The PDK used here is IHP SG13G2 with a modified .lib file: the timing, capacitance and power values were changed, while the .lef, .gds and wire RC files are unchanged. All results below are for the modified .lib, and differ from what the original PDK gives.

File: src/rtl/cpu_pkg.sv
// Shared fetch-stage types: fetch FSM states, datapath width, PC step and the
// {pc, instr} entry carried from fetch to decode.
package cpu_pkg;

    localparam int XLEN    = 32;
    localparam int PC_INCR = 4;

    typedef enum logic [1:0] {
        FETCH = 2'd0,  // no request outstanding
        WAIT  = 2'd1,  // one request outstanding, data will be kept
        DRAIN = 2'd2   // one request outstanding, data will be discarded
    } fetch_state_t;

    typedef struct packed {
        logic [XLEN-1:0] pc;
        logic [XLEN-1:0] instr;
    } fetch_entry_t;

endpackage

File: src/rtl/ifetch_unit_fetch_queue.sv
// Synchronous FIFO holding fetched {pc, instr} pairs between fetch and decode.
// Simultaneous push and pop leave the count unchanged; clear empties the queue.
module fetch_queue #(
    parameter int DEPTH = 2,
    parameter int WIDTH = 64
) (
    input  logic                       clk,
    input  logic                       rst,
    input  logic                       push,
    input  logic                       pop,
    input  logic                       clear,
    input  logic [WIDTH-1:0]           wdata,
    output logic [WIDTH-1:0]           head,
    output logic [$clog2(DEPTH):0]     count
);

    localparam int AW = $clog2(DEPTH);

    logic [WIDTH-1:0] mem [DEPTH];
    logic [AW-1:0]    wr_ptr;
    logic [AW-1:0]    rd_ptr;

    always_ff @(posedge clk) begin
        if (rst || clear) begin
            wr_ptr <= '0;
            rd_ptr <= '0;
            count  <= '0;
        end else begin
            if (push) wr_ptr <= wr_ptr + 1'b1;
            if (pop)  rd_ptr <= rd_ptr + 1'b1;
            if (push && !pop)
                count <= count + 1'b1;
            else if (pop && !push)
                count <= count - 1'b1;
        end
    end

    // NOTE: storage is deliberately not reset; count gates every read, so stale
    // words are never observed and the array can map onto plain registers/RAM.
    always_ff @(posedge clk) begin
        if (push && !clear)
            mem[wr_ptr] <= wdata;
    end

    assign head = mem[rd_ptr];

endmodule

File: src/rtl/ifetch_unit.sv
// Instruction fetch stage: issues one outstanding word fetch at a time, buffers
// {pc, instr} for decode and steers the PC register. Optional: IFETCH_BYPASS_EN.
module ifetch_unit
    import cpu_pkg::*;
#(
    parameter int XLEN     = cpu_pkg::XLEN,
    parameter int FQ_DEPTH = 2
) (
    input  logic            clk,
    input  logic            rst,
    input  logic [XLEN-1:0] pc_in,
    output logic            pc_write,
    output logic [XLEN-1:0] pc_next,
    output logic            imem_req,
    output logic [XLEN-1:0] imem_addr,
    input  logic            imem_gnt,
    input  logic            imem_rvalid,
    input  logic [XLEN-1:0] imem_rdata,
    input  logic            redirect,
    input  logic [XLEN-1:0] redirect_pc,
    output logic            id_valid,
    input  logic            id_ready,
    output logic [XLEN-1:0] id_instr,
    output logic [XLEN-1:0] id_pc
);

    localparam int CW = $clog2(FQ_DEPTH) + 1;

    fetch_state_t      state;
    fetch_state_t      state_nxt;
    logic [XLEN-1:0]   req_pc;
    logic [CW-1:0]     count;
    logic [2*XLEN-1:0] q_head;
    logic              credit;
    logic              grant;
    logic              push;
    logic              pop;
`ifdef IFETCH_BYPASS_EN
    logic              bypass_hit;
`endif

    fetch_queue #(
        .DEPTH (FQ_DEPTH),
        .WIDTH (2*XLEN)
    ) u_queue (
        .clk   (clk),
        .rst   (rst),
        .push  (push),
        .pop   (pop),
        .clear (redirect),
        .wdata ({req_pc, imem_rdata}),
        .head  (q_head),
        .count (count)
    );

    // NOTE: every signal written here gets a default first, so no path can
    // leave a value held and infer a latch.
    always_comb begin
        state_nxt = state;

        // An outstanding request reserves a queue slot before its data returns.
        credit    = (state == FETCH) ? (count < CW'(FQ_DEPTH)) : (count < CW'(FQ_DEPTH - 1));
        imem_req  = !rst && (state != DRAIN) && !redirect && credit
                    && ((state == FETCH) || imem_rvalid);
        imem_addr = pc_in;
        grant     = imem_req && imem_gnt;

        pc_write  = !rst && (redirect || grant);
        pc_next   = redirect ? {redirect_pc[XLEN-1:2], 2'b00} : pc_in + XLEN'(PC_INCR);

`ifdef IFETCH_BYPASS_EN
        bypass_hit = !rst && (count == '0) && (state == WAIT) && imem_rvalid && !redirect;
        id_valid   = (count != '0) || bypass_hit;
        {id_pc, id_instr} = bypass_hit ? {req_pc, imem_rdata} : q_head;
        push = (state == WAIT) && imem_rvalid && !redirect && !(bypass_hit && id_ready);
`else
        id_valid   = (count != '0);
        {id_pc, id_instr} = q_head;
        push = (state == WAIT) && imem_rvalid && !redirect;
`endif
        pop = (count != '0) && id_ready && !redirect;

        unique case (state)
            FETCH: if (grant) state_nxt = WAIT;
            WAIT: begin
                if (redirect)
                    state_nxt = imem_rvalid ? FETCH : DRAIN;
                else if (imem_rvalid)
                    state_nxt = grant ? WAIT : FETCH;
            end
            // A redirect while draining keeps draining until the stale word lands.
            DRAIN: if (imem_rvalid) state_nxt = FETCH;
            default: state_nxt = FETCH;
        endcase
    end

    // NOTE: sequential state uses non-blocking assignments so every register
    // samples pre-edge values regardless of process ordering.
    always_ff @(posedge clk) begin
        if (rst) begin
            state  <= FETCH;
            req_pc <= '0;
        end else begin
            state <= state_nxt;
            if (grant) req_pc <= pc_in;
        end
    end

endmodule

File: config.mk
export PLATFORM = ihp-sg13g2
export DESIGN_NAME = ifetch_unit
export DESIGN_NICKNAME = d
export VERILOG_FILES = /design/src/rtl/cpu_pkg.sv /design/src/rtl/ifetch_unit_fetch_queue.sv /design/src/rtl/ifetch_unit.sv
export SDC_FILE = /design/constraint.sdc
export NUM_CORES = 1
export LEC_CHECK = 0
export BUFFER_PORTS_ARGS = -buffer_cell sg13g2_buf_2
export CAP_MARGIN = 20
export CORE_UTILIZATION = 30
export CTS_CLUSTER_DIAMETER = 120
export CTS_CLUSTER_SIZE = 7
export DETAILED_ROUTE_END_ITERATION = 10
export GPL_ROUTABILITY_DRIVEN = 0
export LIB_FILES = /design/modified/sg13g2_stdcell_typ_1p20V_25C.lib
export PLACE_DENSITY_LB_ADDON = 0.3
export SLEW_MARGIN = 5
export SYNTH_ARGS = -nofsm -noshare
export SYNTH_HDL_FRONTEND = slang
export SYNTH_HIERARCHICAL = 1
export SYNTH_SLANG_ARGS = --single-unit
File: constraint.sdc
create_clock -name clk -period 2 [get_ports clk]
set_input_delay 0 -clock clk [delete_from_list [all_inputs] [get_ports clk]]
set_output_delay 0 -clock clk [all_outputs]
set_load 0.1 [all_outputs]
File: ihp-sg13g2_excerpts/config.mk
# Excerpt of ihp-sg13g2/config.mk
# A value set with ?= is a default, which the design's own settings replace.
export DONT_USE_CELLS += \
sg13g2_lgcp_1 \
sg13g2_sighold \
sg13g2_slgcp_1 \
sg13g2_dfrbp_2
export IO_PLACER_V ?= Metal2
export IO_PLACER_H ?= Metal3
export CORE_MARGIN ?= 17.5
export PLACE_DENSITY ?= 0.65
export MIN_ROUTING_LAYER    ?= Metal2
export MAX_ROUTING_LAYER    ?= Metal5
File: ihp-sg13g2_excerpts/tech.lef
# Excerpt of ihp-sg13g2/lef/sg13g2_tech.lef
LAYER Metal1
  TYPE ROUTING ;
  DIRECTION HORIZONTAL ;
  PITCH 0.42 ;
  WIDTH 0.16 ;
END Metal1
LAYER Metal2
  TYPE ROUTING ;
  DIRECTION VERTICAL ;
  PITCH 0.48 ;
  WIDTH 0.20 ;
END Metal2
LAYER Metal3
  TYPE ROUTING ;
  DIRECTION HORIZONTAL ;
  PITCH 0.42 ;
  WIDTH 0.20 ;
END Metal3
LAYER Metal4
  TYPE ROUTING ;
  DIRECTION VERTICAL ;
  PITCH 0.48 ;
  WIDTH 0.20 ;
END Metal4
LAYER Metal5
  TYPE ROUTING ;
  DIRECTION HORIZONTAL ;
  PITCH 0.42 ;
  WIDTH 0.20 ;
END Metal5
# Excerpt of ihp-sg13g2/lef/sg13g2_stdcell.lef
SITE CoreSite
  CLASS CORE ;
  SIZE 0.48 BY 3.78 ;
END CoreSite
File: ihp-sg13g2_excerpts/setRC.tcl
# Excerpt of ihp-sg13g2/setRC.tcl
# Resistance in kohm and capacitance in pF, per um of wire. Final timing uses extracted values instead.
set_layer_rc -layer Metal2 -resistance 2.53519E-03 -capacitance 1.69121E-04
set_layer_rc -layer Metal3 -resistance 1.54329E-03 -capacitance 1.82832E-04
set_layer_rc -layer Metal4 -resistance 6.31424E-04 -capacitance 1.66454E-04
set_layer_rc -layer Metal5 -resistance 6.84051E-04 -capacitance 8.57431E-05
set_wire_rc -signal -resistance 2.07259E-03 -capacitance 1.73072E-04
set_wire_rc -clock -resistance 2.48603E-03 -capacitance 1.44812E-04
File: ihp-sg13g2_excerpts/modified/cells.lib
/* Modified .lib (not the original IHP SG13G2 values) */
/* Excerpt of the modified library that the flow read. Cells: for some kinds of gate, the type with
   the most instances after synthesis of the first run. It also covers part of the worst setup path
   after synthesis of the first run. Some of that path's arcs have their delay table, with only the
   index points near the path's slews and loads. Where several tables fit an arc's edges, the
   slowest sets its delay; tables that set no delay on this path are left out. Further tables are
   examples, with their first few index points only. Other cells, attributes and tables are omitted.
   */
/* /design/modified/sg13g2_stdcell_typ_1p20V_25C.lib (modified) */
library (sg13g2_stdcell_typ_1p20V_25C) {
  delay_model : table_lookup;
  capacitive_load_unit (1,pf);
  leakage_power_unit : "1pW";
  time_unit : "1ns";
  voltage_unit : "1V";
  nom_voltage : 1.2;
  power_lut_template (POWER_7x7ds1) {
    variable_1 : input_transition_time;
    variable_2 : total_output_net_capacitance;
  }
  lu_table_template (TIMING_DELAY_7x7ds1) {
    variable_1 : input_net_transition;
    variable_2 : total_output_net_capacitance;
  }
  power_lut_template (passive_POWER_7x1ds1) {
    variable_1 : input_transition_time;
  }
  cell (sg13g2_a21o_1) {
    area : 12.7008;
    pin (X) {
      direction : "output";
      function : "((A1*A2)+B1)";
      timing () {
        related_pin : "A2";
        timing_sense : positive_unate;
        timing_type : combinational;
        when : "!B1";
        cell_fall (TIMING_DELAY_7x7ds1) {
          index_1 ("0.0966, 0.174");
          index_2 ("0.001, 0.0234");
          values ( \
            "0.18848, 0.281627", \
            "0.219581, 0.314696" \
          );
        }
      }
    }
    pin (A1) {
      direction : "input";
      capacitance : 0.00250017;
      rise_capacitance : 0.00249318;
      fall_capacitance : 0.00250717;
    }
    pin (A2) {
      direction : "input";
      capacitance : 0.00258275;
      rise_capacitance : 0.00262328;
      fall_capacitance : 0.00254222;
    }
    pin (B1) {
      direction : "input";
      capacitance : 0.0024211;
      rise_capacitance : 0.00248028;
      fall_capacitance : 0.00236193;
    }
  }
  cell (sg13g2_a21oi_1) {
    area : 9.072;
    cell_leakage_power : 109.898;
    pin (Y) {
      direction : "output";
      function : "!((A1*A2)+B1)";
    }
    pin (A1) {
      direction : "input";
      capacitance : 0.00277281;
      rise_capacitance : 0.00274705;
      fall_capacitance : 0.00279857;
    }
    pin (A2) {
      direction : "input";
      capacitance : 0.00280553;
      rise_capacitance : 0.00284815;
      fall_capacitance : 0.00276291;
    }
    pin (B1) {
      direction : "input";
      capacitance : 0.00264803;
      rise_capacitance : 0.0027129;
      fall_capacitance : 0.00258317;
    }
  }
  cell (sg13g2_and3_1) {
    area : 12.7008;
    cell_leakage_power : 170.128;
    pin (X) {
      direction : "output";
      function : "(A*B*C)";
      timing () {
        related_pin : "A";
        timing_sense : positive_unate;
        timing_type : combinational;
        cell_rise (TIMING_DELAY_7x7ds1) {
          index_1 ("0.0186, 0.0966");
          index_2 ("0.001, 0.0234, 0.039");
          values ( \
            "0.101587, 0.187024, 0.236702", \
            "0.137521, 0.223534, 0.273538" \
          );
        }
      }
    }
    pin (A) {
      direction : "input";
      capacitance : 0.00207929;
      rise_capacitance : 0.00207345;
      fall_capacitance : 0.00208512;
    }
    pin (B) {
      direction : "input";
      capacitance : 0.00206182;
      rise_capacitance : 0.00209635;
      fall_capacitance : 0.00202728;
    }
    pin (C) {
      direction : "input";
      capacitance : 0.00206843;
      rise_capacitance : 0.00211282;
      fall_capacitance : 0.00202405;
    }
  }
  cell (sg13g2_buf_1) {
    area : 7.2576;
    cell_leakage_power : 173.198;
    pin (X) {
      direction : "output";
      function : "A";
    }
    pin (A) {
      direction : "input";
      capacitance : 0.00172018;
      rise_capacitance : 0.00174247;
      fall_capacitance : 0.00169788;
    }
  }
  cell (sg13g2_buf_2) {
    area : 9.072;
    pin (X) {
      direction : "output";
      function : "A";
      timing () {
        related_pin : "A";
        timing_sense : positive_unate;
        timing_type : combinational;
        cell_rise (TIMING_DELAY_7x7ds1) {
          index_1 ("0.0186, 0.0966");
          index_2 ("0.078, 0.1296, 0.216");
          values ( \
            "0.343333, 0.488674, 0.731876", \
            "0.421049, 0.566289, 0.809022" \
          );
        }
      }
    }
    pin (A) {
      direction : "input";
      capacitance : 0.00199064;
      rise_capacitance : 0.00202388;
      fall_capacitance : 0.0019574;
    }
  }
  cell (sg13g2_dfrbpq_1) {
    area : 48.9888;
    cell_leakage_power : 490.095;
    pin (Q) {
      direction : "output";
      function : "IQ";
      timing () {
        related_pin : "CLK";
        timing_sense : non_unate;
        timing_type : rising_edge;
        cell_fall (TIMING_DELAY_7x7ds1) {
          index_1 ("0.0186, 0.0966");
          index_2 ("0.001, 0.0234");
          values ( \
            "0.234513, 0.317859", \
            "0.291679, 0.375217" \
          );
        }
      }
    }
    pin (CLK) {
      direction : "input";
      capacitance : 0.00202187;
      rise_capacitance : 0.00216763;
      fall_capacitance : 0.00185181;
      internal_power () {
        rise_power (passive_POWER_7x1ds1) {
          index_1 ("0.0186, 0.0966, 0.174");
          values ( \
            "0.0123724, 0.0119398, 0.0119693" \
          );
        }
      }
    }
    pin (D) {
      direction : "input";
      capacitance : 0.00103632;
      rise_capacitance : 0.00102896;
      fall_capacitance : 0.0010437;
    }
    pin (RESET_B) {
      direction : "input";
      capacitance : 0.00371326;
      rise_capacitance : 0.00372051;
      fall_capacitance : 0.00370722;
    }
    ff (IQ,IQN) {
      clear : "RESET_B'";
      clocked_on : "CLK";
      next_state : "D";
    }
  }
  cell (sg13g2_inv_1) {
    area : 5.4432;
    cell_leakage_power : 51.6626;
    pin (Y) {
      direction : "output";
      function : "!(A)";
    }
    pin (A) {
      direction : "input";
      capacitance : 0.00206456;
      rise_capacitance : 0.00210182;
      fall_capacitance : 0.00202731;
    }
  }
  cell (sg13g2_inv_2) {
    area : 7.2576;
    pin (Y) {
      direction : "output";
      function : "!(A)";
      timing () {
        related_pin : "A";
        timing_sense : negative_unate;
        timing_type : combinational;
        cell_rise (TIMING_DELAY_7x7ds1) {
          index_1 ("0.0186, 0.0966");
          index_2 ("0.001, 0.0468");
          values ( \
            "0.01967, 0.0927323", \
            "0.0370299, 0.139388" \
          );
        }
      }
    }
    pin (A) {
      direction : "input";
      capacitance : 0.00408591;
      rise_capacitance : 0.00415901;
      fall_capacitance : 0.00401281;
    }
  }
  cell (sg13g2_mux2_1) {
    area : 18.144;
    cell_leakage_power : 310.387;
    pin (X) {
      direction : "output";
      function : "(!S*A0)+(S*A1)";
      timing () {
        related_pin : "A0";
        timing_sense : positive_unate;
        timing_type : combinational;
        cell_rise (TIMING_DELAY_7x7ds1) {
          index_1 ("0.0186, 0.0966");
          index_2 ("0.001, 0.0234, 0.039");
          values ( \
            "0.0886492, 0.167891, 0.2177", \
            "0.128499, 0.208114, 0.258031" \
          );
        }
      }
      internal_power () {
        related_pin : "S";
        rise_power (POWER_7x7ds1) {
          index_1 ("0.0186, 0.0966, 0.174");
          index_2 ("0.001, 0.0234");
          values ( \
            "0.0127982, 0.0133349", \
            "0.0126695, 0.0131789", \
            "0.0126255, 0.0130351" \
          );
        }
      }
    }
    pin (A0) {
      direction : "input";
      capacitance : 0.00183516;
      rise_capacitance : 0.00186319;
      fall_capacitance : 0.00180713;
    }
    pin (A1) {
      direction : "input";
      capacitance : 0.00190384;
      rise_capacitance : 0.00193175;
      fall_capacitance : 0.00187593;
    }
    pin (S) {
      direction : "input";
      capacitance : 0.0033332;
      rise_capacitance : 0.00336375;
      fall_capacitance : 0.00330266;
    }
  }
  cell (sg13g2_nand3_1) {
    area : 9.072;
    cell_leakage_power : 131.649;
    pin (Y) {
      direction : "output";
      function : "!(A*B*C)";
      internal_power () {
        related_pin : "C";
        rise_power (POWER_7x7ds1) {
          index_1 ("0.0186, 0.0966");
          index_2 ("0.001, 0.0234, 0.039");
          values ( \
            "0.00358569, 0.00360386, 0.00354346", \
            "0.003262, 0.00344119, 0.00343235" \
          );
        }
      }
    }
    pin (A) {
      direction : "input";
      capacitance : 0.0025342;
      rise_capacitance : 0.00256585;
      fall_capacitance : 0.00250254;
    }
    pin (B) {
      direction : "input";
      capacitance : 0.00264835;
      rise_capacitance : 0.00274112;
      fall_capacitance : 0.00255558;
    }
    pin (C) {
      direction : "input";
      capacitance : 0.00262167;
      rise_capacitance : 0.00272822;
      fall_capacitance : 0.00251512;
    }
  }
  cell (sg13g2_nand3b_1) {
    area : 12.7008;
    pin (Y) {
      direction : "output";
      function : "!(!A_N*B*C)";
      timing () {
        related_pin : "A_N";
        timing_sense : positive_unate;
        timing_type : combinational;
        cell_fall (TIMING_DELAY_7x7ds1) {
          index_1 ("0.0186, 0.0966");
          index_2 ("0.001, 0.0234, 0.039");
          values ( \
            "0.147727, 0.415271, 0.596313", \
            "0.208955, 0.476536, 0.658096" \
          );
        }
      }
    }
    pin (A_N) {
      direction : "input";
      capacitance : 0.00195585;
      rise_capacitance : 0.00198222;
      fall_capacitance : 0.00192948;
    }
    pin (B) {
      direction : "input";
      capacitance : 0.00261632;
      rise_capacitance : 0.00270934;
      fall_capacitance : 0.00252329;
    }
    pin (C) {
      direction : "input";
      capacitance : 0.00263106;
      rise_capacitance : 0.00273781;
      fall_capacitance : 0.00252431;
    }
  }
  cell (sg13g2_nor2_1) {
    area : 7.2576;
    pin (Y) {
      direction : "output";
      function : "!(A+B)";
      timing () {
        related_pin : "B";
        timing_sense : negative_unate;
        timing_type : combinational;
        cell_rise (TIMING_DELAY_7x7ds1) {
          index_1 ("0.0966, 0.174");
          index_2 ("0.0648, 0.108");
          values ( \
            "0.716296, 1.11915", \
            "0.772149, 1.1749" \
          );
        }
      }
    }
    pin (A) {
      direction : "input";
      capacitance : 0.00279743;
      rise_capacitance : 0.00277121;
      fall_capacitance : 0.00282365;
    }
    pin (B) {
      direction : "input";
      capacitance : 0.00268554;
      rise_capacitance : 0.00275335;
      fall_capacitance : 0.00261771;
    }
  }
  cell (sg13g2_nor2b_1) {
    area : 9.072;
    cell_leakage_power : 115.93;
    pin (Y) {
      direction : "output";
      function : "!(A+!B_N)";
    }
    pin (A) {
      direction : "input";
      capacitance : 0.0026896;
      rise_capacitance : 0.00275759;
      fall_capacitance : 0.00262161;
    }
    pin (B_N) {
      direction : "input";
      capacitance : 0.00208466;
      rise_capacitance : 0.00211244;
      fall_capacitance : 0.00205688;
    }
  }
  cell (sg13g2_o21ai_1) {
    area : 9.072;
    cell_leakage_power : 162.099;
    pin (Y) {
      direction : "output";
      function : "!((A1+A2)*B1)";
      timing () {
        related_pin : "A1";
        timing_sense : negative_unate;
        timing_type : combinational;
        cell_rise (TIMING_DELAY_7x7ds1) {
          index_1 ("0.0186, 0.0966");
          index_2 ("0.001, 0.0234");
          values ( \
            "0.0761993, 0.254935", \
            "0.108697, 0.291876" \
          );
        }
      }
    }
    pin (A1) {
      direction : "input";
      capacitance : 0.00273096;
      rise_capacitance : 0.00280599;
      fall_capacitance : 0.00265593;
    }
    pin (A2) {
      direction : "input";
      capacitance : 0.00270589;
      rise_capacitance : 0.00285731;
      fall_capacitance : 0.00255446;
    }
    pin (B1) {
      direction : "input";
      capacitance : 0.0025998;
      rise_capacitance : 0.00267269;
      fall_capacitance : 0.00252691;
    }
  }
  cell (sg13g2_or4_1) {
    area : 14.5152;
    cell_leakage_power : 171.27;
    pin (X) {
      direction : "output";
      function : "(A+B+C+D)";
      timing () {
        related_pin : "A";
        timing_sense : positive_unate;
        timing_type : combinational;
        cell_rise (TIMING_DELAY_7x7ds1) {
          index_1 ("0.0186, 0.0966");
          index_2 ("0.001, 0.0234, 0.039");
          values ( \
            "0.091868, 0.18658, 0.246671", \
            "0.150457, 0.24496, 0.305072" \
          );
        }
      }
    }
    pin (A) {
      direction : "input";
      capacitance : 0.00194089;
      rise_capacitance : 0.00195076;
      fall_capacitance : 0.00193101;
    }
    pin (B) {
      direction : "input";
      capacitance : 0.00187286;
      rise_capacitance : 0.00189919;
      fall_capacitance : 0.00184654;
    }
    pin (C) {
      direction : "input";
      capacitance : 0.00184829;
      rise_capacitance : 0.00188653;
      fall_capacitance : 0.00181007;
    }
    pin (D) {
      direction : "input";
      capacitance : 0.00178672;
      rise_capacitance : 0.00186493;
      fall_capacitance : 0.00170851;
    }
  }
  cell (sg13g2_tiehi) {
    area : 7.2576;
    cell_leakage_power : 71.4213;
    pin (L_HI) {
      direction : "output";
      function : "1";
    }
  }
  cell (sg13g2_xor2_1) {
    area : 14.5152;
    cell_leakage_power : 151.55;
    pin (X) {
      direction : "output";
      function : "(A^B)";
      timing () {
        related_pin : "A";
        timing_sense : non_unate;
        timing_type : combinational;
        cell_rise (TIMING_DELAY_7x7ds1) {
          index_1 ("0.0186, 0.0966, 0.174");
          index_2 ("0.001, 0.0234, 0.039");
          values ( \
            "0.0910256, 0.295534, 0.435601", \
            "0.135376, 0.346839, 0.487362", \
            "0.162518, 0.390027, 0.531726" \
          );
        }
      }
    }
    pin (A) {
      direction : "input";
      capacitance : 0.00407914;
      rise_capacitance : 0.00412769;
      fall_capacitance : 0.00403058;
    }
    pin (B) {
      direction : "input";
      capacitance : 0.00364628;
      rise_capacitance : 0.00370391;
      fall_capacitance : 0.00358866;
    }
  }
}
Results with the modified .lib:
-- Use of the excerpt's cells after synthesis of the first run
- cells by type (cell ; number ; area of all instances (um^2)):
    dfrbpq_1 ; 167 ; 8181.1
    mux2_1 ; 143 ; 2594.6
    nand3_1 ; 64 ; 580.6
    buf_1 ; 59 ; 428.2
    o21ai_1 ; 58 ; 526.2
    a21oi_1 ; 35 ; 317.5
    nor2b_1 ; 16 ; 145.2
    or4_1 ; 15 ; 217.7
    buf_2 ; 13 ; 117.9
    nor2_1 ; 11 ; 79.8
    xor2_1 ; 8 ; 116.1
    inv_1 ; 6 ; 32.7
    a21o_1 ; 5 ; 63.5
    and3_1 ; 5 ; 63.5
    nand3b_1 ; 2 ; 25.4
    tiehi ; 2 ; 14.5
    inv_2 ; 1 ; 7.3
    other types (17) ; 162 ; 2405.7
    total ; 772 ; 15917.6

-- Slew, load and delay along the worst setup path after synthesis of the first run
OpenSTA, ideal clock, no wires.
- path type: reg2out
- clock arrival at the launching flip-flop: 0.0000 ns
- arcs (cell ; arc ; edge in and out ; slew at the input (ns) ; fanout ; load (pF) ; arc delay (ns) ; arrival at the output (ns)):
    dfrbpq_1 ; CLK to Q ; rise to fall ; 0.0000 ; 5 ; 0.0125 ; 0.2638 ; 0.2638
    nand3b_1 ; A_N to Y ; fall to fall ; 0.0723 ; 1 ; 0.0025 ; 0.2083 ; 0.4721
    a21o_1 ; A2 to X ; fall to fall ; 0.1034 ; 1 ; 0.0027 ; 0.1983 ; 0.6704
    buf_4 ; A to X ; fall to fall ; 0.0392 ; 6 ; 0.0142 ; 0.1647 ; 0.8351
    inv_2 ; A to Y ; fall to rise ; 0.0539 ; 8 ; 0.0197 ; 0.0628 ; 0.8979
    buf_2 ; A to X ; rise to rise ; 0.0578 ; 10 ; 0.1248 ; 0.5142 ; 1.4120
    a21oi_1 ; A2 to Y ; rise to fall ; 0.5286 ; 1 ; 0.0026 ; 0.2192 ; 1.6312
    nor2_1 ; B to Y ; fall to rise ; 0.1389 ; 1 ; 0.1000 ; 1.0750 ; 2.7062
- arrival time: 2.7062 ns
- required time: 2.0000 ns
- setup slack: -0.7062 ns

Results with the modified .lib:
==> results.cfg, run 1 <==
[finish]
nFillCells = 2763
drive_above_1_share_pct = 34.48
insertedDiodeCount = 0
layout.nets = 1466
area_growth_pct = 66.31

[yosys]
synth-seq-cells = 167
synth_cell_types = 34
syn_avg_cell_area_um2 = 20.62
ys.flop_type = dfrbpq_1
yosysTopAreaCell = dfrbpq_1
synth_top_area_share_pct = 51.40
ys_seq_area_share_pct = 51.40
yosys_warnings = 4
netlist_area_um2 = 15920
synth_area_leaders = dfrbpq_1 (51%), mux2_1 (16%), mux2_2 (6.4%)
postSynthCellCount = 772

[cts]
cts_max_path_buffers = 3
htree_levels = 5
clk_latency_ns = 0.78
clock-root-buffer = buf_8
cts_buffers = 49
cts.clk_slew.worst_paths_ns = 0.06
clock-sinks = 167
cts_tree = done

[worst_setup_path]
path_max_fanout = 3
required_ns = 2.00
setup.worst_path.class = register to output port
cp.arrival_ns = 2.38
crit_start = state[0]$_SDFFE_PP0P_
cp-end-kind = output port
start_kind = register
r2r-end = u_queue/mem[1][25]$_DFFE_PP_
r2r-start = state[0]$_SDFFE_PP0P_
ff2ff_path_depth = 8
r2r_slack_ns = -0.36

[floorplan]
die_w_um = 265.3
rows = 60
die_h_um = 265.3
initial_utilization_pct = 30.53
io_pins = 233
dieArea_um2 = 70410
core_um2 = 52150
num_tap_cells = 0

[detailed_routing]
ant_nets = 0
vias = 7361
viasPerCell = 5.377
drt-initial-drc-count = 229
wl_per_cell_um = 29.17
drc_errors = 0
drt-total-wl_mm = 39.93
firstDrtPassIters = 4

[timing]
finalSetupViolations = 219
max_freq_ghz = 0.4208
hold_viol = 0
fin_crit_ns = 2.377
drv_slew = 0
worst_pin_slew_ns = 0.4980
rsz0062_at_grt = yes
slew_headroom_pct = 80.14
period_share_pct = 118.8
drv_fanout = 1
layout_setup_ws_ns = -0.3766
fin_skew_ns = 0.01657

[pwr]
ir_drop_uv = 5571
power_density_nw_per_um2 = 446.5
leakage_nw = 2439
total_power_mw = 11.82

[worst_hold_path]
hold-path-endpoint = req_pc[28]$_SDFFE_PP0P_
worst_hold_path_type = primary input to register
min_path_cells = 4
min_from = rst

[outcome]
status = finished, violations left
violations = fanout limit, setup timing

[global_route]
grt_max_degree = 17
grt_antenna_before_repair = 0
grt_usage_pct = 7.056
grt_pass1_wl_mm = 56.97
grt_pass1_vias = 8111
overflow = 0

[placed_design]
hpwl_mm = 28.09
place_ws_ns = -0.2640
io_buffer_count = 230

[job]
cap_viol_max_count = 0
-- layout make-up --
| type | instances | area [um2] | share of cell area, % |
|---|---|---|---|
| inverter | 7 | 43.55 | 0.1645 |
| clock inverter | 7 | 38.10 | 0.1439 |
| clock buffer | 49 | 1504 | 5.682 |
| tie | 167 | 1212 | 4.578 |
| timing repair buffer | 470 | 8776 | 33.15 |
| sequential | 167 | 8185 | 30.92 |
| multi-input combinational | 502 | 6713 | 25.36 |
-- what timing repair did --
action                                 in CTS  in global routing
pin swaps                                   8                 28
resized for setup                         337                127
setup buffers                              27                 10
cloned                                      0                  0
endpoints found under the hold margin     102                  0
setup endpoints to repair                 220                259
hold buffers                               73                  0
-- Yosys cell counts (2+ instances only) --
cell type / instances
a21o_1: 5
a21oi_1: 35
a22oi_1: 4
and2_1: 4
and3_1: 5
buf_1: 59
buf_16: 2
buf_2: 13
buf_4: 2
buf_8: 18
dfrbpq_1: 167
inv_1: 6
mux2_1: 143
mux2_2: 51
nand2_1: 35
nand2b_1: 5
nand3_1: 64
nand3b_1: 2
nand4_1: 12
nor2_1: 11
nor2b_1: 16
nor3_1: 13
nor4_1: 2
o21ai_1: 58
or2_1: 3
or4_1: 15
tiehi: 2
xnor2_1: 7
xor2_1: 8
-- kinds of logic (layout without fill, tap and decap cells) --
group	after synthesis	count (layout)	synth area share, %
compound gates	102	102	5.972
xor+xnor	15	15	1.368
buf+inv	101	533	7.101
flops	167	167	51.40
mux	194	194	22.69
other cells	2	167	0.09119
simple gates	191	191	11.38
-- state kept, by name (all words and copies together), names as in the netlist, named ones only --
name and cells:
req_pc 32, state 2, u_queue/count 2, u_queue/mem 128, u_queue/rd_ptr 1, u_queue/wr_ptr 1
-- layer usage --
layer   GRT usage [%]  wire length (um)  share of wire (%)  vias up
Metal2          15.47             20170                 51     3415
Metal5              0                 0                  0        -
Metal1              -                 -                  -     3888
Metal4        0.09772               317               0.79        0
Metal3          12.85             19440                 49       58
-- power by group --
part,switching [mW],internal (mW)
Combinational,1.01,1.13
Sequential,0.0407,5.22
Clock,0.914,3.50
-- per-stage QoR --
step / std cells / area [um2] / hold WS [ns] / setup TNS, ns / util (%)
2_1_floorplan: 937 / 17240 / 0.09412 / -6.356 / -
3_3_place_gp: 1214 / 19220 / 0.3022 / -6.689 / 36.86
3_5_place_dp: 1214 / 19220 / 0.3026 / -9.849 / 36.86
4_1_cts: 1370 / 25040 / 0.002295 / -28.11 / 48.02
5_1_grt: 1369 / 26470 / 0.02647 / -73.35 / 50.77
6_report: 1369 / 26470 / 0.03098 / -42.14 / 50.77
-- how the worst max path moves through the flow --
stage             endpoint  cells past startpoint
4_1_cts           pc_write                      8
5_1_grt           pc_write                      8
6_report          pc_write                      8
2_1_floorplan  pc_next[23]                      6
3_3_place_gp      pc_write                      8
3_5_place_dp    pc_next[8]                      8
-- worst max-delay path: stages, from the launching register on --
cell and delay [ns]:
dfrbpq_2 0.30, buf_8 0.15, nand3b_1 0.16, a21o_1 0.25, inv_4 0.05, buf_8 0.15, a21oi_2 0.09, nor2_2 0.16
buf_8 0.29
-- placed cells by master, fill, tap and decap left out, drive strengths merged, types with 12 or more instances in the layout --
master / instances
nand3: 64
o21ai: 58
inv: 14
mux2: 194
tiehi: 167
nor2b: 16
nand2: 35
dlygate4sd3: 73
nor3: 14
a21oi: 35
dfrbpq: 167
buf: 446
nand4: 12
or4: 15
Note: power is estimated with default switching activity, not from simulation.
==> run 2, diff against run 1 <==
==> constraint.sdc (replaced) <==
create_clock -name clk -period 2.3 [get_ports clk]
set_input_delay 0 -clock clk [delete_from_list [all_inputs] [get_ports clk]]
set_output_delay 0 -clock clk [all_outputs]
set_load 0.1 [all_outputs]
Results with the modified .lib:
==> results.cfg, run 2 (same netlist as run 1, synthesis figures left out) <==
[pwr]
leakage_nw = 2499
swShare_pct = 16.53
power_density_nw_per_um2 = 427.2
pwr-share-clk_pct = 38.6
p_switching_mw = 1.638
p_int_mw = 8.270
combPwrFrac_pct = 15.3
seqPwrFrac_pct = 46.1
ir_drop_uv = 9956

[floorplan]
initial_utilization_pct = 30.53
die_w_um = 265.3
core_um2 = 52150
io_pins = 233
rows = 60
die_h_um = 265.3
dieArea_um2 = 70410
num_tap_cells = 0

[detailed_routing]
drt-metal2-wl_mm = 17.96
vias = 7050
drc_errors = 0
wl_metal3_mm = 18.15
maxUsedRoutingLayer = Metal5
ant_nets = 0
drt-initial-drc-count = 181
drt-total-wl_mm = 36.40
wl_metal4_um = 291
wl_per_cell_um = 27.23
firstDrtPassIters = 4
viasPerCell = 5.273

[timing]
slew_headroom_pct = 80.86
drv_slew = 0
hold_viol = 0
period_share_pct = 102.7
max_freq_ghz = 0.4235
finalSetupViolations = 2
fin_crit_ns = 2.361
fin_skew_ns = 0.007725
layout_setup_ws_ns = -0.06143
hold_slack_ns = 0.06114
drv_fanout = 1
worst_pin_slew_ns = 0.4800
rsz0062_at_grt = yes

[worst_setup_path]
required_ns = 2.30
path_max_fanout = 4
cp-end-kind = output port
crit_start = state[0]$_SDFFE_PP0P_
cp_slowest_cell = dfrbpq_1
start_kind = register
cp_top_family = buffers and inverters
cp.arrival_ns = 2.36
r2r_slack_ns = 0.10
critPathMaxStageDelay_ns = 0.29
setup.worst_path.class = register to output port
r2r-start = state[0]$_SDFFE_PP0P_
ff2ff_path_depth = 9
r2r-end = req_pc[22]$_SDFFE_PP0P_
path_cells = buf_2 -> nand3b_1 -> a21o_1 -> inv_4 -> buf_16 -> a21oi_2 -> nor2_2 -> buf_8
cp_num_buf_inv = 4

[finish]
layout.nets = 1434
top_register = u_queue/mem
largestRegisters = u_queue/mem: 128 flops, req_pc: 32 flops
post-route-util_pct = 44.49
design_area_um2 = 23200
insertedDiodeCount = 0
mostFrequentLayoutCells = buf_2 (167), tiehi (167), dfrbpq_1 (166), mux2_1 (143), buf_8 (87)
largest_reg_flops = 128
drive_above_1_share_pct = 29.09
nFillCells = 3073
area_growth_pct = 45.74

[outcome]
status = finished, violations left
violations = fanout limit, setup timing

[placed_design]
place_ws_ns = -0.1205
hpwl_mm = 27.78
placed_cell_area_um2 = 19030
io_buffer_count = 230

[cts]
cts_max_path_buffers = 3
clk_latency_ns = 0.78
htree_levels = 5
clock-root-buffer = buf_8
cts_buffers = 49
cts.clk_slew.worst_paths_ns = 0.06
cts_tree = done
clock-sinks = 167

[global_route]
overflow = 0
grt_max_degree = 17
grt_pass1_wl_mm = 54.39
grt_antenna_before_repair = 0
grt_usage_pct = 6.704
grt_pass1_vias = 7886

[worst_hold_path]
min_from = pc_in[19]
hold-path-endpoint = req_pc[19]$_SDFFE_PP0P_
min_path_cells = 4
worst_hold_path_type = primary input to register

[job]
cap_viol_max_count = 0
==> run 2: changes by cell type in the layout (fill, tap and decap cells not counted), moves of 2 or more <==
cell	before	now
buf_1	80	82
buf_16	99	20
buf_2	149	167
buf_4	13	55
buf_8	105	87
dlygate4sd3_1	73	76
mux2_1	102	143
mux2_2	92	51
nor2_1	8	10
nor2_2	3	1
==> run 2: cell type report <==
type	instances	area [um2]	share of cell area, %
clock buffers	49	1504	6.484
clock inverters	7	38.10	0.1642
inverters	7	43.55	0.1877
multi-input cells	502	6613	28.51
flip-flops and latches	167	8183	35.27
tie cells	167	1212	5.224
repair buffers	438	5605	24.16
==> run 2: worst max-delay path by stage <==
stage | to | slack (ns) | depth (start not counted)
3_3_place_gp | u_queue/mem[1][14]$_DFFE_PP_ | -0.01 | 6
5_1_grt | pc_write | -0.22 | 8
6_report | pc_write | -0.06 | 8
2_1_floorplan | pc_next[23] | -0.1 | 6
3_5_place_dp | pc_next[6] | -0.12 | 8
4_1_cts | pc_write | -0.09 | 8
==> run 2: what timing repair did <==
item | CTS | global route
hold endpoints to repair | 103 | 0
setup buffers | 5 | 7
hold buffers | 76 | 0
cloned | 0 | 0
endpoints found under the setup margin | 118 | 205
gates resized for setup | 83 | 113
pin swaps | 2 | 11
==> run 2: metrics by stage <==
stage | TNS, ns | power, mW | instances
CTS | -0.08576 | 9.833 | 1331
finish | -0.08653 | 9.911 | 1337
floorplan | -1.231 | 5.513 | 937
global route | -0.9170 | 10.18 | 1337
global placement | -0.03978 | 5.830 | 1194
detailed placement | -1.571 | 5.835 | 1194
==> run 2: power groups by stage <==
stage | registers (mW) | logic, mW | clock network, mW
6_report | 4.57 | 1.52 | 3.82
3_5_place_dp | 4.65 | 1.19 | 0
5_1_grt | 4.58 | 1.58 | 4.02
2_1_floorplan | 4.63 | 0.882 | 0
4_1_cts | 4.57 | 1.38 | 3.88
3_3_place_gp | 4.64 | 1.19 | 0
==> run 2: per-layer routing <==
layer	vias up	track usage [%]
Metal4	3	0
Metal3	75	12.25
Metal5	-	0
Metal2	3143	14.74
Metal1	3829	-
==> run 2: tightest hold or removal path: stages <==
cell	delay [ns]
buf_2	0.12
buf_1	0.31
nand3_1	0.22
a21oi_1	0.13
